==> config.mk <==
export PLATFORM = ihp-sg13g2
export DESIGN_NAME = pixel_frame_streamer_flat
export DESIGN_NICKNAME = d
export VERILOG_FILES = /design/src/rtl/pixel_frame_streamer_pkg.sv /design/src/rtl/pixel_frame_streamer_if.sv /design/src/rtl/pixel_frame_bank.sv /design/src/rtl/pixel_frame_streamer.sv /design/src/flat_wrapper.sv
export SDC_FILE = /design/constraint.sdc
export NUM_CORES = 1
export LEC_CHECK = 0
export BUFFER_PORTS_ARGS = -buffer_cell sg13g2_buf_2
export CORE_MARGIN = 17
export CORE_UTILIZATION = 53
export DETAILED_ROUTE_END_ITERATION = 7
export PLACE_DENSITY = 0.77
export SLEW_MARGIN = 5
export SYNTH_ARGS = -nofsm -noshare
export SYNTH_HDL_FRONTEND = slang
export SYNTH_SLANG_ARGS = --single-unit
==> constraint.sdc <==
create_clock -name clk -period 1 [get_ports clk]
set_input_delay 0.2 -clock clk [delete_from_list [all_inputs] [get_ports clk]]
set_output_delay 0.2 -clock clk [all_outputs]
set_load 0.005 [all_outputs]
==> src/rtl/pixel_frame_streamer_pkg.sv <==
// Shared sizing, state encoding and helpers for the pixel frame streamer.
// Also provides the TRUE/FALSE macros used across the streamer sources.
`ifndef PIXEL_FRAME_STREAMER_PKG_SV
`define PIXEL_FRAME_STREAMER_PKG_SV

`define TRUE  1'b1
`define FALSE 1'b0

package pixel_frame_streamer_pkg;

    localparam int INPUT_LAYER_NODES = 10;
    localparam int WORD_WIDTH        = 8;
    localparam int WORDS             = (INPUT_LAYER_NODES + WORD_WIDTH - 1) / WORD_WIDTH;
    localparam int ADDR_WIDTH        = (WORDS > 1) ? $clog2(WORDS) : 1;
    localparam int IDX_WIDTH         = (INPUT_LAYER_NODES > 1) ? $clog2(INPUT_LAYER_NODES) : 1;
    localparam int FRAME_BITS        = WORDS * WORD_WIDTH;

    typedef logic [ADDR_WIDTH-1:0] addr_t;
    typedef logic [WORD_WIDTH-1:0] word_t;
    typedef logic [IDX_WIDTH-1:0]  idx_t;
    typedef logic [IDX_WIDTH:0]    ones_t;

    typedef enum logic [1:0] {
        IDLE   = 2'd0,
        STREAM = 2'd1,
        DONE   = 2'd2
    } state_t;

    localparam idx_t LAST_IDX = idx_t'(INPUT_LAYER_NODES - 1);

    // Index of the pixel to register next; wraps to 0 so the read never leaves the frame.
    function automatic idx_t next_idx(idx_t i);
        return (i == LAST_IDX) ? '0 : i + idx_t'(1);
    endfunction

endpackage

`endif

==> src/rtl/pixel_frame_streamer_if.sv <==
// Load and pixel-stream signal bundle between host, streamer and input layer controller.
// frameOnes exists only when PIXEL_STREAMER_POPCOUNT_EN is defined.
interface pixel_frame_streamer_if;
    import pixel_frame_streamer_pkg::*;

    logic  loadEnable;
    addr_t loadAddress;
    word_t loadData;
    logic  frameCommit;
    logic  readyForInputs;
    logic  inputsInbound;
    logic  pixelValue;
    logic  frameDone;
    logic  commitError;
    logic  bufferFull;
`ifdef PIXEL_STREAMER_POPCOUNT_EN
    ones_t frameOnes;
`endif

    modport master (
`ifdef PIXEL_STREAMER_POPCOUNT_EN
        input  frameOnes,
`endif
        output loadEnable, loadAddress, loadData, frameCommit, readyForInputs,
        input  inputsInbound, pixelValue, frameDone, commitError, bufferFull
    );

    modport slave (
`ifdef PIXEL_STREAMER_POPCOUNT_EN
        output frameOnes,
`endif
        input  loadEnable, loadAddress, loadData, frameCommit, readyForInputs,
        output inputsInbound, pixelValue, frameDone, commitError, bufferFull
    );

endinterface

==> src/rtl/pixel_frame_bank.sv <==
// One frame of pixel storage: word-wide write port, single-bit read by pixel index.
module pixel_frame_bank
    import pixel_frame_streamer_pkg::*;
(
    input  logic  clk,
    input  logic  we_i,
    input  addr_t waddr_i,
    input  word_t wdata_i,
    input  idx_t  ridx_i,
    output logic  rbit_o
);

    localparam logic [ADDR_WIDTH:0] WORDS_L = (ADDR_WIDTH + 1)'(WORDS);

    logic [WORDS-1:0][WORD_WIDTH-1:0] mem_q;
    logic [FRAME_BITS-1:0]            bits;

    // Contents are not reset; a bank is only read after a full commit.
    always_ff @(posedge clk) begin
        if (we_i && ({1'b0, waddr_i} < WORDS_L)) begin
            mem_q[waddr_i] <= wdata_i;
        end
    end

    assign bits   = mem_q;
    assign rbit_o = bits[ridx_i];

endmodule

==> src/rtl/pixel_frame_streamer.sv <==
// Double-buffered frame loader that streams one pixel per clock to the input layer.
// Define PIXEL_STREAMER_POPCOUNT_EN to add the frameOnes per-frame ones count.
module pixel_frame_streamer
    import pixel_frame_streamer_pkg::*;
(
    input logic                   clk,
    input logic                   reset,
    pixel_frame_streamer_if.slave bus
);

    state_t     state_q;
    idx_t       cnt_q;
    idx_t       rd_idx;
    logic       wb_q, wb_d;
    logic       rb_q;
    logic [1:0] full_q, full_d;
    logic       cerr_d;
    logic       frame_end;
    logic [1:0] bank_we;
    logic [1:0] bank_bit;
    logic       rd_bit;
`ifdef PIXEL_STREAMER_POPCOUNT_EN
    ones_t      acc_q;
`endif

    assign bank_we[0] = bus.loadEnable && !wb_q && !full_q[0];
    assign bank_we[1] = bus.loadEnable &&  wb_q && !full_q[1];

    pixel_frame_bank u_bank0 (
        .clk     (clk),
        .we_i    (bank_we[0]),
        .waddr_i (bus.loadAddress),
        .wdata_i (bus.loadData),
        .ridx_i  (rd_idx),
        .rbit_o  (bank_bit[0])
    );

    pixel_frame_bank u_bank1 (
        .clk     (clk),
        .we_i    (bank_we[1]),
        .waddr_i (bus.loadAddress),
        .wdata_i (bus.loadData),
        .ridx_i  (rd_idx),
        .rbit_o  (bank_bit[1])
    );

    // Read one pixel ahead so pixelValue is registered alongside inputsInbound.
    assign rd_idx    = (state_q == STREAM) ? next_idx(cnt_q) : '0;
    assign rd_bit    = rb_q ? bank_bit[1] : bank_bit[0];
    assign frame_end = (state_q == STREAM) && (cnt_q == LAST_IDX);

    assign bus.bufferFull = &full_q;

    always_comb begin
        full_d = full_q;
        wb_d   = wb_q;
        cerr_d = `FALSE;
        if (bus.frameCommit) begin
            if (full_q[wb_q]) begin
                cerr_d = `TRUE;
            end else begin
                full_d[wb_q] = `TRUE;
                wb_d         = ~wb_q;
            end
        end
        // A frame end releases the read bank even when a commit lands in the same cycle.
        if (frame_end) begin
            full_d[rb_q] = `FALSE;
        end
    end

    always_ff @(posedge clk or posedge reset) begin
        if (reset) begin
            state_q           <= IDLE;
            cnt_q             <= '0;
            wb_q              <= 1'b0;
            rb_q              <= 1'b0;
            full_q            <= '0;
            bus.inputsInbound <= `FALSE;
            bus.pixelValue    <= `FALSE;
            bus.frameDone     <= `FALSE;
            bus.commitError   <= `FALSE;
`ifdef PIXEL_STREAMER_POPCOUNT_EN
            acc_q             <= '0;
            bus.frameOnes     <= '0;
`endif
        end else begin
            full_q          <= full_d;
            wb_q            <= wb_d;
            bus.commitError <= cerr_d;
            bus.frameDone   <= `FALSE;
            case (state_q)
                IDLE: begin
                    if (full_q[rb_q] && bus.readyForInputs) begin
                        state_q           <= STREAM;
                        cnt_q             <= '0;
                        bus.inputsInbound <= `TRUE;
                        bus.pixelValue    <= rd_bit;
`ifdef PIXEL_STREAMER_POPCOUNT_EN
                        acc_q             <= ones_t'(rd_bit);
`endif
                    end
                end
                STREAM: begin
                    if (frame_end) begin
                        state_q           <= DONE;
                        bus.inputsInbound <= `FALSE;
                        bus.pixelValue    <= `FALSE;
                        bus.frameDone     <= `TRUE;
                        rb_q              <= ~rb_q;
`ifdef PIXEL_STREAMER_POPCOUNT_EN
                        bus.frameOnes     <= acc_q;
`endif
                    end else begin
                        cnt_q          <= cnt_q + idx_t'(1);
                        bus.pixelValue <= rd_bit;
`ifdef PIXEL_STREAMER_POPCOUNT_EN
                        acc_q          <= acc_q + ones_t'(rd_bit);
`endif
                    end
                end
                DONE: begin
                    state_q <= IDLE;
                end
                default: begin
                    state_q <= IDLE;
                end
            endcase
        end
    end

endmodule

==> src/flat_wrapper.sv <==
// flat-port wrapper written by rule: the top's interface ports become plain ports
module pixel_frame_streamer_flat import pixel_frame_streamer_pkg::*;
  (clk, reset, bus_loadEnable, bus_loadAddress, bus_loadData, bus_frameCommit, bus_readyForInputs, bus_inputsInbound, bus_pixelValue, bus_frameDone, bus_commitError, bus_bufferFull);
  pixel_frame_streamer_if bus_i ();
  input logic clk;
  input logic reset;
  input wire logic [$bits(bus_i.loadEnable)-1:0] bus_loadEnable;
  input wire logic [$bits(bus_i.loadAddress)-1:0] bus_loadAddress;
  input wire logic [$bits(bus_i.loadData)-1:0] bus_loadData;
  input wire logic [$bits(bus_i.frameCommit)-1:0] bus_frameCommit;
  input wire logic [$bits(bus_i.readyForInputs)-1:0] bus_readyForInputs;
  output wire logic [$bits(bus_i.inputsInbound)-1:0] bus_inputsInbound;
  output wire logic [$bits(bus_i.pixelValue)-1:0] bus_pixelValue;
  output wire logic [$bits(bus_i.frameDone)-1:0] bus_frameDone;
  output wire logic [$bits(bus_i.commitError)-1:0] bus_commitError;
  output wire logic [$bits(bus_i.bufferFull)-1:0] bus_bufferFull;
  assign bus_i.loadEnable = bus_loadEnable;
  assign bus_i.loadAddress = bus_loadAddress;
  assign bus_i.loadData = bus_loadData;
  assign bus_i.frameCommit = bus_frameCommit;
  assign bus_i.readyForInputs = bus_readyForInputs;
  assign bus_inputsInbound = bus_i.inputsInbound;
  assign bus_pixelValue = bus_i.pixelValue;
  assign bus_frameDone = bus_i.frameDone;
  assign bus_commitError = bus_i.commitError;
  assign bus_bufferFull = bus_i.bufferFull;
  pixel_frame_streamer u_core (.clk(clk), .reset(reset), .bus(bus_i));
endmodule
==> ihp-sg13g2_excerpts/config.mk <==
# Excerpt of ihp-sg13g2/config.mk
# The design's config.mk overrides what is set with ?=.
export DONT_USE_CELLS += \
sg13g2_lgcp_1 \
sg13g2_sighold \
sg13g2_slgcp_1 \
sg13g2_dfrbp_2
export IO_PLACER_V ?= Metal2
export IO_PLACER_H ?= Metal3
export MIN_ROUTING_LAYER    ?= Metal2
export MAX_ROUTING_LAYER    ?= Metal5
==> ihp-sg13g2_excerpts/tech.lef <==
# Excerpt of ihp-sg13g2/lef/sg13g2_tech.lef
LAYER Metal2
  TYPE ROUTING ;
  DIRECTION VERTICAL ;
  PITCH 0.48 ;
  WIDTH 0.20 ;
END Metal2
LAYER Metal3
  TYPE ROUTING ;
  DIRECTION HORIZONTAL ;
  PITCH 0.42 ;
  WIDTH 0.20 ;
END Metal3
LAYER Metal4
  TYPE ROUTING ;
  DIRECTION VERTICAL ;
  PITCH 0.48 ;
  WIDTH 0.20 ;
END Metal4
LAYER Metal5
  TYPE ROUTING ;
  DIRECTION HORIZONTAL ;
  PITCH 0.42 ;
  WIDTH 0.20 ;
END Metal5
# Excerpt of ihp-sg13g2/lef/sg13g2_stdcell.lef
SITE CoreSite
  CLASS CORE ;
  SIZE 0.48 BY 3.78 ;
END CoreSite
==> ihp-sg13g2_excerpts/setRC.tcl <==
# Excerpt of ihp-sg13g2/setRC.tcl
# kohm/um and pF/um, for estimates until the routed wires are extracted.
set_layer_rc -layer Metal2 -resistance 2.53519E-03 -capacitance 1.69121E-04
set_layer_rc -layer Metal3 -resistance 1.54329E-03 -capacitance 1.82832E-04
set_layer_rc -layer Metal4 -resistance 6.31424E-04 -capacitance 1.66454E-04
set_layer_rc -layer Metal5 -resistance 6.84051E-04 -capacitance 8.57431E-05
set_wire_rc -signal -resistance 2.07259E-03 -capacitance 1.73072E-04
set_wire_rc -clock -resistance 2.48603E-03 -capacitance 1.44812E-04
==> ihp-sg13g2_excerpts/cells.lib <==
/* An excerpt, not the whole library; the values are those that the flow read. Cells: for some kinds
   of gate, the type with the most total area after synthesis of run 1. Some cells of the worst
   setup path after synthesis of run 1 are included. Delay tables are given for some arcs of that
   path. Other cells, attributes and tables are omitted. */
/* ihp-sg13g2/lib/sg13g2_stdcell_typ_1p20V_25C.lib */
library (sg13g2_stdcell_typ_1p20V_25C) {
  delay_model : table_lookup;
  capacitive_load_unit (1,pf);
  leakage_power_unit : "1pW";
  time_unit : "1ns";
  voltage_unit : "1V";
  nom_temperature : 25;
  nom_voltage : 1.2;
  operating_conditions (sg13g2_stdcell_typ_1p20V_25C) {
    process : 1;
    temperature : 25;
    voltage : 1.2;
  }
  lu_table_template (TIMING_DELAY_7x7ds1) {
    variable_1 : input_net_transition;
    variable_2 : total_output_net_capacitance;
  }
  cell (sg13g2_dfrbpq_1) {
    area : 48.9888;
    cell_leakage_power : 510.516;
    pin (Q) {
      direction : "output";
      function : "IQ";
      timing () {
        related_pin : "CLK";
        timing_sense : non_unate;
        timing_type : rising_edge;
        cell_rise (TIMING_DELAY_7x7ds1) {
          index_1 ("0.0186, 0.0966, 0.174, 0.3294, 0.6408, 1.263, 2.5074");
          index_2 ("0.001, 0.0234, 0.039, 0.0648, 0.108, 0.18, 0.3");
          values ( \
            "0.156312, 0.221556, 0.264872, 0.336742, 0.456284, 0.655461, 0.98727", \
            "0.193883, 0.259702, 0.303134, 0.374646, 0.494267, 0.693571, 1.02603", \
            "0.219552, 0.28525, 0.328671, 0.400172, 0.519756, 0.718981, 1.05283", \
            "0.258003, 0.323679, 0.367198, 0.438686, 0.558207, 0.75734, 1.0894", \
            "0.313349, 0.378983, 0.422406, 0.494019, 0.613563, 0.812697, 1.14462", \
            "0.389671, 0.455303, 0.498808, 0.570266, 0.689911, 0.889149, 1.22102", \
            "0.492522, 0.55849, 0.601935, 0.673454, 0.793027, 0.992345, 1.32417" \
          );
        }
      }
    }
    pin (CLK) {
      direction : "input";
      capacitance : 0.00276968;
      rise_capacitance : 0.00296935;
      fall_capacitance : 0.00253673;
    }
    pin (D) {
      direction : "input";
      capacitance : 0.00141962;
      rise_capacitance : 0.00140953;
      fall_capacitance : 0.00142972;
    }
    pin (RESET_B) {
      direction : "input";
      capacitance : 0.00508666;
      rise_capacitance : 0.00509659;
      fall_capacitance : 0.00507838;
    }
    ff (IQ,IQN) {
      clear : "RESET_B'";
      clocked_on : "CLK";
      next_state : "D";
    }
  }
  cell (sg13g2_mux2_1) {
    area : 18.144;
    cell_leakage_power : 246.339;
    pin (X) {
      direction : "output";
      function : "(!S*A0)+(S*A1)";
    }
    pin (A0) {
      direction : "input";
      capacitance : 0.00278055;
      rise_capacitance : 0.00282301;
      fall_capacitance : 0.00273808;
    }
    pin (A1) {
      direction : "input";
      capacitance : 0.00288461;
      rise_capacitance : 0.0029269;
      fall_capacitance : 0.00284232;
    }
    pin (S) {
      direction : "input";
      capacitance : 0.00505031;
      rise_capacitance : 0.00509659;
      fall_capacitance : 0.00500403;
    }
  }
  cell (sg13g2_nand2_1) {
    area : 7.2576;
    cell_leakage_power : 81.2456;
    pin (Y) {
      direction : "output";
      function : "!(A*B)";
    }
    pin (A) {
      direction : "input";
      capacitance : 0.00288593;
      rise_capacitance : 0.00292764;
      fall_capacitance : 0.00284422;
    }
    pin (B) {
      direction : "input";
      capacitance : 0.00297812;
      rise_capacitance : 0.00309603;
      fall_capacitance : 0.0028602;
    }
  }
  cell (sg13g2_nand4_1) {
    area : 10.8864;
    pin (Y) {
      direction : "output";
      function : "!(A*B*C*D)";
      timing () {
        related_pin : "A";
        timing_sense : negative_unate;
        timing_type : combinational;
        cell_rise (TIMING_DELAY_7x7ds1) {
          index_1 ("0.0186, 0.0966, 0.174, 0.3294, 0.6408, 1.263, 2.5074");
          index_2 ("0.001, 0.0234, 0.039, 0.0648, 0.108, 0.18, 0.3");
          values ( \
            "0.0272544, 0.0907524, 0.133989, 0.205571, 0.324984, 0.524647, 0.856507", \
            "0.0525253, 0.133998, 0.17854, 0.250373, 0.369852, 0.569288, 0.901467", \
            "0.0650716, 0.168484, 0.217994, 0.292364, 0.412489, 0.611684, 0.943915", \
            "0.0814472, 0.222153, 0.284059, 0.370227, 0.497999, 0.699821, 1.03207", \
            "0.0997191, 0.299722, 0.383367, 0.49595, 0.649433, 0.870393, 1.21101", \
            "0.115788, 0.398111, 0.518628, 0.67223, 0.877459, 1.15124, 1.53689", \
            "0.120122, 0.51377, 0.687656, 0.911749, 1.19725, 1.56992, 2.06166" \
          );
        }
      }
    }
    pin (A) {
      direction : "input";
      capacitance : 0.00287103;
      rise_capacitance : 0.00290247;
      fall_capacitance : 0.00283958;
    }
    pin (B) {
      direction : "input";
      capacitance : 0.00301034;
      rise_capacitance : 0.00310698;
      fall_capacitance : 0.00291369;
    }
    pin (C) {
      direction : "input";
      capacitance : 0.00302907;
      rise_capacitance : 0.00313842;
      fall_capacitance : 0.00291972;
    }
    pin (D) {
      direction : "input";
      capacitance : 0.00299934;
      rise_capacitance : 0.00312127;
      fall_capacitance : 0.00287742;
    }
  }
  cell (sg13g2_o21ai_1) {
    area : 9.072;
    cell_leakage_power : 126.64;
    pin (Y) {
      direction : "output";
      function : "!((A1+A2)*B1)";
    }
    pin (A1) {
      direction : "input";
      capacitance : 0.00337155;
      rise_capacitance : 0.00346418;
      fall_capacitance : 0.00327892;
    }
    pin (A2) {
      direction : "input";
      capacitance : 0.0033406;
      rise_capacitance : 0.00352754;
      fall_capacitance : 0.00315366;
    }
    pin (B1) {
      direction : "input";
      capacitance : 0.00320963;
      rise_capacitance : 0.00329962;
      fall_capacitance : 0.00311964;
    }
  }
}
# Word level (Yosys, flattened, before mapping)
# Index checks and enable logic that the tools add are counted.
# word_totals
ff_bits	46
output_inout_bits	5
word_cells	91
# classes
addsub	1
n_lt_le_gt_ge	7
eq_ne	5
muxes	38
bitwise_logic	6
reduce_logical	21
# op_table
cell	n
16-bit bitwise mux	2
1-bit 2-to-1 mux	17
4-bit 2-to-1 mux	4
2-bit 2-to-1 mux	5
2-bit AND reduction	5
1-bit logical AND	9
1-bit binary-select mux with 4-bit select	2
8-bit demux with 1-bit select	1
8-bit 2-to-1 mux	1
4-bit one-hot mux with 2 select lines	1
1-bit by 2-bit < comparator with 1-bit output, second input constant	3
3-bit AND reduction	2
4-bit by 5-bit < comparator with 1-bit output, second input constant	1
4-bit by 1-bit adder with 4-bit output, second input constant	1
4-bit == test, second input constant	1
2-bit by 1-bit inequality test with 1-bit output, second input constant	2
1-bit one-hot mux with 2 select lines	2
2-bit one-hot mux with 2 select lines	1
1-bit greater-or-equal comparator, second input constant	3
1-bit zero test	3
1-bit inverter	3
2-bit bitwise AND	1
1-bit demux with 1-bit select	2
2-bit by 1-bit == test with 1-bit output, second input constant	1
other kinds (5)	5

# Depth between registers and ports, before layout
# Gate-level depths: netlist of run 1.
# logic_depth
depth_word	9
depth_mapped	7
ltp_nobuf	6

# Hierarchy
# A second synthesis of run 1 with hierarchy kept.
# unflattened
hier_cells	157
hier_area_um2	3866.4
# by_module_without_submodules
module	n_inst	cells_each	area_per_inst_um2	seq_area_each_um2
pixel_frame_bank	2	41	1300.9	783.8
pixel_frame_streamer	1	75	1264.6	685.8

# Least setup slack after synthesis of run 1
# OpenSTA, ideal clock, no wires.
# synth_timing
path_kind	reg2reg
start	reg u_core.cnt_q[1]
end	reg u_core.bus.pixelValue (netlist name)
arrival_time_ns	0.855
slack_ns	0.023
stages_incl_launch_ff	8
synth_period_minus_slack_ns	0.977
cell_sequence	dfrbpq_1 > buf_8 > nand2_2 > xnor2_1 > mux2_1 > a22oi_1 > nand4_1 > nand4_1
# synth_via
elab_chain_cells	8
# synth_lines
element	line_no	text
start: declaration	pixel_frame_streamer.sv:12	idx_t cnt_q;
start signal: assignment	pixel_frame_streamer.sv:115	cnt_q <= cnt_q + idx_t'(1);
4-bit by 1-bit adder with 4-bit output or 4-bit == test (tied branches)	pixel_frame_streamer_pkg.sv:33, pixel_frame_streamer.sv:50	
4-bit 2-to-1 mux	pixel_frame_streamer_pkg.sv:33	return (i == LAST_IDX) ? '0 : i + idx_t'(1);
4-bit 2-to-1 mux	pixel_frame_streamer.sv:48	assign rd_idx = (state_q == STREAM) ? next_idx(cnt_q) : '0;
1-bit binary-select mux with 4-bit select	pixel_frame_bank.sv:26	assign rbit_o = bits[ridx_i];
1-bit 2-to-1 mux (implied by the code)	pixel_frame_bank.sv:26	
1-bit 2-to-1 mux	pixel_frame_streamer.sv:49	assign rd_bit = rb_q ? bank_bit[1] : bank_bit[0];
1-bit 2-to-1 mux, on equally long branches	pixel_frame_streamer.sv:105, pixel_frame_streamer.sv:94	
1-bit one-hot mux with 2 select lines (*)	pixel_frame_streamer.sv:92	case (state_q)
# Mark *: on every way between the ends. The rest lies on a longest branch, timed or not. The select of a mux whose other input is x is not followed.
# A chain may end at the register's enable or synchronous reset.

# Final worst setup path of run 1
# layout_timing
start	reg u_core.state_q[1]
end	reg u_core.bus.pixelValue (netlist name)
# layout_via
elab_chain_cells	7
# layout_lines
element	line_no	text
start: declaration	pixel_frame_streamer.sv:11	state_t state_q;
start signal: assignment	pixel_frame_streamer.sv:74	state_q <= IDLE;
start signal: assignment	pixel_frame_streamer.sv:95	state_q <= STREAM;
start signal: assignment	pixel_frame_streamer.sv:106	state_q <= DONE;
2-bit by 1-bit == test with 1-bit output	pixel_frame_streamer.sv:48, pixel_frame_streamer.sv:50, pixel_frame_streamer.sv:92	
4-bit 2-to-1 mux	pixel_frame_streamer.sv:48	
1-bit binary-select mux with 4-bit select	pixel_frame_bank.sv:26	
1-bit 2-to-1 mux (implied by the code)	pixel_frame_bank.sv:26	
1-bit 2-to-1 mux	pixel_frame_streamer.sv:49	
1-bit 2-to-1 mux, on equally long branches	pixel_frame_streamer.sv:105, pixel_frame_streamer.sv:94	
1-bit one-hot mux with 2 select lines	pixel_frame_streamer.sv:92	
# Parallel ways exist; a longest one is shown, timed or not. The select of a mux whose other input is x is not followed.

# Cells and area after synthesis of run 1, for the excerpt's cell types
# synth_cell_usage
cell_type	n	area_um2
dfrbpq_1	46	2253.5
mux2_1	31	562.5
o21ai_1	19	172.4
nand2_1	13	94.3
nand4_1	3	32.7
other types (31)	109	1139.1
total	221	4254.5

# Worst setup path after synthesis of run 1, arc by arc
# OpenSTA, ideal clock, no wires.
# synth_launch
path_kind	reg2reg
launch_clock_arrival_ns	0.0000
# synth_path_arcs
cell_type	pins	edges	in_slew_ns	load_pF	arc_delay_ns
dfrbpq_1	CLK to Q	rise to rise	0.0000	0.0087	0.1698
buf_8	A to X	rise to rise	0.0467	0.0398	0.0848
nand2_2	B to Y	rise to fall	0.0343	0.0101	0.0587
xnor2_1	B to Y	fall to rise	0.0495	0.0114	0.1212
mux2_1	S to X	rise to fall	0.1256	0.0031	0.1862
a22oi_1	A1 to Y	fall to rise	0.0357	0.0031	0.0728
nand4_1	D to Y	rise to fall	0.0686	0.0028	0.1143
nand4_1	A to Y	fall to rise	0.0753	0.0014	0.0470
# synth_path_end
arrival_time_ns	0.8548
t_required_ns	0.8776
slack_ns	0.0228

==> results_dict.tcl, run 1 <==
set metrics [dict create \
    grt.total_usage_pct 7.18 \
    grt_pass1_wl_um 12100 \
    p_per_area_nw_per_um2 1410 \
    synth.top_cell.area_share_pct 53.0 \
    final_cell_mix "dfrbpq_1, buf_1, tiehi" \
    drcViolationCount 0 \
    cp.arrival_ns 1.17 \
    dr.pass1.iters 4 \
    reg2reg_slack_ns -0.08 \
    tapCellCount 0 \
    syn_area_per_cell_um2 19.3 \
    hold_class "input port to flop" \
    skew_ns 0.00770 \
    crit_path_start_kind "flop" \
    fill_cells 352 \
    rsz0062_at_grt "yes" \
    ys_seq_area_share_pct 53.0 \
    synth_area_leaders "dfrbpq_1, mux2_1, o21ai_1" \
    ys_warn_count 1 \
    setup_viol 1 \
    die_h_um 124 \
    fp.dieW_um 124 \
    cp.required_ns 1.09 \
    hold_end "u_core.u_bank1.bits[12]$_DFFE_PP_" \
    cts-root-buf "buf_4" \
    cp-end-kind "flop" \
    min_period_ns 1.08 \
    start_util_pct 54.8 \
    cts.path.max_buffers 2 \
    crit_path_max_fanout 7 \
    cts_sinks 46 \
    min_from "bus_loadData[4]" \
    yosysTopAreaCell "dfrbpq_1" \
    fin_cells 331 \
    numCtsBuffers 9 \
    status "finished, violations left" \
    clk_pin_slew_ns 0.05 \
    final_hold_viol_count 0 \
    ir_worst_vdd_mv 19.2 \
    dr_total_vias 1921 \
    antenna_found_initial 0 \
    pin_count 19 \
    min_period_over_period_pct 108 \
    violations "setup timing" \
    layout_commonest_cell "dfrbpq_1" \
    drv_fanout 0 \
    gp_congestion 0.472 \
    synth.cell_area_um2 4250 \
    antennaDiodeCount 0 \
    grt_pass1_vias 1956 \
    port_buffers 18 \
    areaGrowthSynthToFinish_pct 26.1 \
    via_per_inst 5.80 \
    grt_overflow_total 0 \
    grt_max_degree 9 \
    synthDistinctLibCells 36 \
    rr_endpoint "u_core.bus.pixelValue$_DFFE_PP0P_" \
    htreeDepth 3 \
    reg2regPathDepth 7 \
    nets 345 \
    row_count 23 \
    relSlewSlack_pct 91.4 \
    drive_gt1_share_pct 21.8 \
    fmax_mhz 927 \
    final_util_pct 69.1 \
    clk_latency_ns 0.23 \
    core_um2 7760 \
    drtIter0Drc 110 \
    dpl.hpwl_um 5600 \
    leakage_nw 189 \
    cts_tree "done" \
    fin_ws_ns -0.0786 \
    finalMaxSlewViolations 0 \
    cap_violations 0 \
    ant_nets 0 \
    rr_startpoint "u_core.state_q[1]$_DFFE_PP0P_" \
    critical_path_class "flop to flop" \
    min_delay_path_depth 3 \
    ctsHoldBuffers 0 \
    syn_inst 221 \
    synth-seq-cells 46 \
    wirelength_um 7570 \
    wire_per_inst_um 22.9 \
    die_area_um2 15300 \
    dp.cells 310 \
    worst_pin_slew_ns 0.215 \
]
## per-layer routing
metal   vias up  wire, µm  track usage (%)
Metal5        -         0                0
Metal4        0       421                0
Metal3       61      3170             10.5
Metal2      861      3980             19.5
Metal1      999         -                -
## final cells by class
type / count / area [µm²] / area share, %
Sequential cell: 46 / 2260 / 42.1
Inverter: 18 / 103 / 1.93
Tie cell: 32 / 232 / 4.33
Clock inverter: 2 / 10.9 / 0.203
Timing Repair Buffer: 78 / 820 / 15.3
Multi-Input combinational cell: 146 / 1810 / 33.7
Clock buffer: 9 / 131 / 2.43
## cells by family after synthesis
family,synth area share (%)
AOI/OAI and AO/OA,11.1
other,0.171
muxes,14.1
xor gates and xnor gates,1.36
DFF,53.0
buffers and inverters,5.89
and+or+nand+nor,14.4
## stage by stage
step | hold WS (ns) | TNS, ns | area, µm² | setup WS, ns | total power [mW]
after global routing | 0.143 | -0.254 | 5370 | -0.159 | 8.02
after detailed placement | 0.302 | -0.195 | 4990 | -0.120 | 6.48
after global placement | 0.297 | -0.0849 | 4990 | -0.0834 | 6.41
final | 0.162 | -0.0786 | 5370 | -0.0786 | 7.59
after CTS | 0.147 | -0.0940 | 5250 | -0.0709 | 7.37
after floorplan | 0.278 | 0 | 4480 | 0.0228 | 5.65
## worst max-delay path: stages (launching register included)
cell	delay [ns]
dfrbpq_1	0.18
nand2b_2	0.14
buf_8	0.11
nor4_2	0.12
a21o_1	0.10
a221oi_1	0.08
o21ai_1	0.10
nand4_1	0.10
## worst max-delay path by stage
| stage | startpoint | to | slack, ns | cells after the start |
|---|---|---|---|---|
| final | u_core.state_q[1]$_DFFE_PP0P_ | u_core.bus.pixelValue$_DFFE_PP0P_ | -0.08 | 7 |
| after global routing | u_core.state_q[1]$_DFFE_PP0P_ | u_core.bus.pixelValue$_DFFE_PP0P_ | -0.16 | 7 |
| after CTS | u_core.state_q[1]$_DFFE_PP0P_ | u_core.bus.pixelValue$_DFFE_PP0P_ | -0.07 | 7 |
| after detailed placement | u_core.cnt_q[3]$_DFFE_PP0P_ | u_core.bus.pixelValue$_DFFE_PP0P_ | -0.12 | 7 |
| after global placement | u_core.cnt_q[1]$_DFFE_PP0P_ | u_core.bus.pixelValue$_DFFE_PP0P_ | -0.08 | 7 |
| after floorplan | u_core.cnt_q[1]$_DFFE_PP0P_ | u_core.bus.pixelValue$_DFFE_PP0P_ | 0.02 | 7 |
## what timing repair did
action                                  CTS  global route
resized for setup                        12            14
pin swaps                                 8             7
setup buffers                             7             5
endpoints found under the setup margin    5            10
## Yosys cell counts
library cell / instances
dfrbpq_1: 46
mux2_1: 31
o21ai_1: 19
inv_1: 17
nand2_1: 13
a21oi_1: 10
and2_1: 10
a22oi_1: 8
nor2_1: 7
a21o_1: 5
buf_4: 5
nand2b_1: 5
nor3_1: 5
nor4_1: 4
a221oi_1: 3
buf_2: 3
nand4_1: 3
nor2b_1: 3
xnor2_1: 3
buf_8: 2
nand3_1: 2
nor3_2: 2
or3_1: 2
a21oi_2: 1
and4_1: 1
inv_4: 1
mux4_1: 1
nand2_2: 1
nand3b_1: 1
nor2_2: 1
nor2b_2: 1
nor4_2: 1
or2_1: 1
or3_2: 1
tiehi: 1
xor2_1: 1
## state kept, by name (all words and copies together), names as in the netlist
register,count
u_core.bus.frameDone,1
u_core.full_q,2
u_core.bus.commitError,1
u_core.cnt_q,4
u_core.bus.pixelValue,1
u_core.u_bank1.bits,16
u_core.rb_q,1
u_core.wb_q,1
u_core.bus.inputsInbound,1
u_core.u_bank0.bits,16
u_core.state_q,2
## where the power goes
group / internal, mW / total (mW) / switching (mW)
clock network: 0.337 / 0.720 / 0.383
registers: 3.59 / 3.88 / 0.291
logic: 1.62 / 2.99 / 1.37
(Power assumes the default switching activity.)
==> run 2: changes to the inputs <==
Settings changed: PLACE_DENSITY 0.77 to default, PLACE_DENSITY_LB_ADDON from default to 0.3.
==> run 2 against run 1 <==
Against the previous run:
- the run still ends with setup timing unresolved
- global-route usage is 0.22 points lower
- die area stayed put
- final area is 2.5% lower
- count of clock-buffer cells in the layout stayed put
- register-to-register slack hardly changed
- highest routed layer unchanged
- largest power group unchanged
- first-iteration DRC count is 0.91% higher
- fmax is 1.4% higher
==> results_dict.tcl, run 2 (synthesized netlist as in run 1, its figures left out) <==
set metrics [dict create \
    reg2regPathDepth 7 \
    crit_path_max_fanout 4 \
    cts.path.max_buffers 2 \
    areaGrowthSynthToFinish_pct 22.9 \
    via_per_inst 5.82 \
    use_metal4_pct 0 \
    skew_ns 0.00292 \
    hold_slack_ns 0.148 \
    worst_pin_slew_ns 0.229 \
    antenna_found_initial 0 \
    numCtsBuffers 9 \
    setup_viol 3 \
    wirelength_um 7590 \
    violations "setup timing" \
    clk_latency_ns 0.23 \
    row_count 23 \
    min_delay_path_depth 2 \
    critPathMaxStageDelay_ns 0.22 \
    gp_congestion 0.486 \
    min_period_over_period_pct 106 \
    nets 332 \
    ir_worst_vdd_mv 16.1 \
    tapCellCount 0 \
    cp.arrival_ns 1.17 \
    cp_common_cell "nand4_1" \
    critical_path_class "flop to flop" \
    finalMaxSlewViolations 0 \
    crit_path_start_kind "flop" \
    fmax_mhz 940 \
    leakage_nw 194 \
    antennaDiodeCount 0 \
    drv_fanout 0 \
    cp.required_ns 1.10 \
    status "finished, violations left" \
    fin_ws_ns -0.0639 \
    rr_endpoint "u_core.bus.pixelValue$_DFFE_PP0P_" \
    hold_end "u_core.bus.commitError$_DFF_PP0_" \
    cap_violations 0 \
    relSlewSlack_pct 90.9 \
    dr.pass1.iters 4 \
    fp.dieW_um 124 \
    grt_use_metal3_pct 10.3 \
    startpoint "u_core.cnt_q[2]$_DFFE_PP0P_" \
    p_per_area_nw_per_um2 1420 \
    htreeDepth 3 \
    crit_chain "nand2b_2 > buf_1 > a21oi_1 > nor4_2 > a22oi_1 > nand4_1 > nand4_1" \
    core_um2 7760 \
    grt.busiest_layer "Metal2" \
    cts-root-buf "buf_4" \
    drive_gt1_share_pct 21.7 \
    cts_sinks 46 \
    cts_tree "done" \
    grt_pass1_wl_um 11800 \
    start_util_pct 54.8 \
    final_hold_viol_count 0 \
    grt_pass1_vias 1841 \
    grt.total_usage_pct 6.96 \
    die_h_um 124 \
    critical-path-slowest-cell "dfrbpq_2" \
    dr_total_vias 1852 \
    final_cell_mix "dfrbpq_1, tiehi, mux2_1" \
    die_area_um2 15300 \
    grt_max_degree 9 \
    rsz0062_at_grt "yes" \
    grt_overflow_total 0 \
    hold_class "input port to flop" \
    drtIter0Drc 111 \
    ctsHoldBuffers 0 \
    drcViolationCount 0 \
    ant_nets 0 \
    layout_commonest_cell "dfrbpq_1" \
    dpl.hpwl_um 5680 \
    grt_use_metal2_pct 18.7 \
    total_power_mw 7.43 \
    rr_startpoint "u_core.cnt_q[2]$_DFFE_PP0P_" \
    min_period_ns 1.06 \
    port_buffers 18 \
    reg2reg_slack_ns -0.06 \
    cp-end-kind "flop" \
    pin_count 19 \
    wire_per_inst_um 23.9 \
    clk_pin_slew_ns 0.04 \
    min_from "bus_frameCommit" \
]
## run 2: cell count changes in the layout (fill, tap and decap cells not counted), sizes merged
cell | previous run | this run
buf | 87 | 74
## run 2: report_power, final
part           switching, mW  total, mW  internal (mW)
Combinational           1.33       2.83           1.49
Clock                  0.380      0.717          0.336
Sequential             0.299       3.89           3.59
Total                   2.01       7.43           5.42
## run 2: stage by stage
| stage | setup WS, ns | utilization [%] | cell area [µm²] | std cells | TNS (ns) |
|---|---|---|---|---|---|
| after detailed placement | -0.103 | 63.6 | 4940 | 302 | -0.122 |
| after floorplan | 0.0228 | - | 4480 | 252 | 0 |
| after global routing | -0.132 | 67.4 | 5230 | 318 | -0.287 |
| after global placement | -0.0969 | 63.6 | 4940 | 302 | -0.0969 |
| after CTS | -0.0668 | 66.4 | 5160 | 316 | -0.0668 |
| final | -0.0639 | 67.4 | 5230 | 318 | -0.0744 |
## run 2: how the worst max path moves through the flow
stage | to | slack [ns]
final | u_core.bus.pixelValue$_DFFE_PP0P_ | -0.06
after global routing | u_core.bus.pixelValue$_DFFE_PP0P_ | -0.13
after CTS | u_core.bus.pixelValue$_DFFE_PP0P_ | -0.07
after detailed placement | u_core.bus.pixelValue$_DFFE_PP0P_ | -0.10
after global placement | u_core.bus.pixelValue$_DFFE_PP0P_ | -0.1
after floorplan | u_core.bus.pixelValue$_DFFE_PP0P_ | 0.02
## run 2: final cells by class
cell class,count,area [µm²]
Fill cell,364,2530
Sequential cell,46,2260
Multi-Input combinational cell,146,1800
Timing Repair Buffer,65,691
Tie cell,32,232
Clock buffer,9,131
Inverter,18,103
Clock inverter,2,10.9
## run 2: repair_timing
item                                    in CTS  in global routing
endpoints found under the setup margin       3                  9
resized for setup                           10                 12
setup buffers                                3                  2
pin swaps                                    3                 10
## run 2: routing by layer
metal	wire length (µm)	share of wire, %	vias up
Metal5	0	0	-
Metal4	364	4.8	0
Metal3	3060	40	58
Metal2	4170	55	821
Metal1	-	-	973
## run 2: critical path: cells and delay by family (launching register included)
family	cells	cell delay (ns)
and+or+nand+nor	4	0.45
AOI/OAI and AO/OA	2	0.19
buffers and inverters	1	0.09
DFF	1	0.22
==> run 3: changes to the inputs <==
Settings changed: CTS_BUF_LIST from default to sg13g2_buf_8 sg13g2_buf_16.
==> run 3 against run 2 <==
Against the previous run:
- the run still ends with setup timing unresolved
- die area stayed put
- sequential share of layout area decreased by 0.45 points
- clock power up 55%
- fmax rose by 0.51%
- non-clock buffer count did not move
- critical path type unchanged
- final area increased by 1.0%
- largest cell class unchanged
- largest power group unchanged
- via count rose by 1.1%
==> results_dict.tcl, run 3 (synthesized netlist as in run 1, its figures left out) <==
set metrics [dict create \
    status "finished, violations left" \
    violations "setup timing" \
    nets 332 \
    cp.arrival_ns 1.11 \
    cts_sinks 46 \
    grt_pass1_wl_um 11900 \
    drive_gt1_share_pct 21.1 \
    port_buffers 18 \
    critical-path-slowest-cell "dfrbpq_2" \
    regArea_um2 2260 \
    clk_pin_slew_ns 0.03 \
    ctsHoldBuffers 0 \
    cap_violations 0 \
    internal_power_mw 5.72 \
    critical_path_class "flop to flop" \
    p_per_area_nw_per_um2 1470 \
    crit_path_max_fanout 6 \
    setup_viol 2 \
    antenna_found_initial 0 \
    critical_path.top_delay_family "simple AND/OR/NAND/NOR gates" \
    cp-end-kind "flop" \
    wire_per_inst_um 23.8 \
    drcViolationCount 0 \
    fill_cells 359 \
    leakage_nw 194 \
    switching_share_pct 26.5 \
    seqPwrFrac_pct 50.0 \
    cp_common_cell "nand4_1" \
    row_count 23 \
    multiInputGateArea_um2 1790 \
    fin_ws_ns -0.0586 \
    combPwrFrac_pct 35.7 \
    clkPwrFrac_pct 14.3 \
    final_util_pct 68.1 \
    skew_ns 0.00239 \
    cp.required_ns 1.05 \
    ir_worst_vdd_mv 16.9 \
    tapCellCount 0 \
    cts-root-buf "buf_8" \
    cts.path.max_buffers 2 \
    min_period_over_period_pct 106 \
    grt.total_usage_pct 7.09 \
    drtIter0Drc 141 \
    finalSetupTns_ns -0.0700 \
    final_cell_mix "dfrbpq_1, tiehi, mux2_1" \
    ant_nets 0 \
    relSlewSlack_pct 91.1 \
    start_util_pct 54.8 \
    core_um2 7760 \
    layout_commonest_cell "dfrbpq_1" \
    wirelength_um 7550 \
    cts_tree "done" \
    worst_pin_slew_ns 0.223 \
    grt_max_degree 9 \
    critPathMaxStageDelay_ns 0.20 \
    grt_overflow_total 0 \
    critical_path_buf_inv_count 2 \
    final_hold_viol_count 0 \
    fmax_mhz 945 \
    die_area_um2 15300 \
    dpl.hpwl_um 5680 \
    crit_chain "buf_8 > nand2_2 > xor2_1 > buf_2 > nor3_2 > a22oi_1 > nand4_1 > nand4_1" \
    via_per_inst 5.89 \
    drv_fanout 0 \
    die_h_um 124 \
    dr.pass1.iters 4 \
    p_sw_mw 2.06 \
    numCtsBuffers 9 \
    min_period_ns 1.06 \
    antennaDiodeCount 0 \
    htreeDepth 3 \
    pin_count 19 \
    finalMaxSlewViolations 0 \
    rsz0062_at_grt "yes" \
    crit_path_start_kind "flop" \
    clk_latency_ns 0.17 \
    fp.dieW_um 124 \
    dr_total_vias 1872 \
    gp_congestion 0.486 \
    reg2reg_slack_ns -0.06 \
    grt_pass1_vias 1869 \
    areaGrowthSynthToFinish_pct 24.2 \
    hold_class "input port to flop" \
]
==> run 3: cell type report <==
cell class | count | area share [%]
clock buffers | 9 | 4.02
clock inverters | 2 | 0.206
inverters | 18 | 1.96
multi-input cells | 146 | 33.9
flip-flops and latches | 46 | 42.8
tie cells | 32 | 4.39
repair buffers | 65 | 12.8
==> run 3: path summary, 6_finish.rpt <==
kind | startpoint | end | cells past startpoint
max | u_core.cnt_q[1]$_DFFE_PP0P_ | u_core.bus.pixelValue$_DFFE_PP0P_ | 8
min | bus_frameCommit | u_core.bus.commitError$_DFF_PP0_ | 2
max reg2reg | u_core.cnt_q[1]$_DFFE_PP0P_ | u_core.bus.pixelValue$_DFFE_PP0P_ | 8
min reg2reg | u_core.u_bank1.bits[6]$_DFFE_PP_ | u_core.u_bank1.bits[6]$_DFFE_PP_ | 2
max in group asynchronous | reset | u_core.full_q[0]$_DFF_PP0_ | 3
min in group asynchronous | reset | u_core.state_q[0]$_DFFE_PP0P_ | 2
==> run 3: power groups by stage <==
stage / Clock [mW] / Combinational (mW) / Sequential, mW
after floorplan: 0 / 1.82 / 3.83
after global placement: 0 / 2.46 / 3.88
after detailed placement: 0 / 2.53 / 3.90
after CTS: 1.13 / 2.69 / 3.89
after global routing: 1.20 / 3.04 / 3.96
final: 1.11 / 2.78 / 3.89
==> run 3: per-layer routing <==
metal	vias up	routed length (µm)	GRT usage (%)
Metal1	973	-	-
Metal2	825	4020	19.2
Metal3	72	3040	10.1
Metal4	2	480	0.342
Metal5	-	12	0
==> run 3: timing repair <==
item,4_1_cts,5_1_grt
endpoints found under the hold margin,0,0
pin swaps,3,9
resized for setup,11,8
setup endpoints to repair,3,7
setup buffers,3,2
cloned,0,0
==> run 3: metrics by stage <==
stage / total power, mW / std cells / area (µm²) / hold WS (ns) / setup slack (ns)
after floorplan: 5.65 / 252 / 4480 / 0.278 / 0.0228
after global placement: 6.33 / 302 / 4940 / 0.294 / -0.0969
after detailed placement: 6.43 / 302 / 4940 / 0.300 / -0.103
after CTS: 7.71 / 316 / 5240 / 0.196 / -0.0625
after global routing: 8.20 / 318 / 5290 / 0.200 / -0.131
final: 7.79 / 318 / 5290 / 0.206 / -0.0586
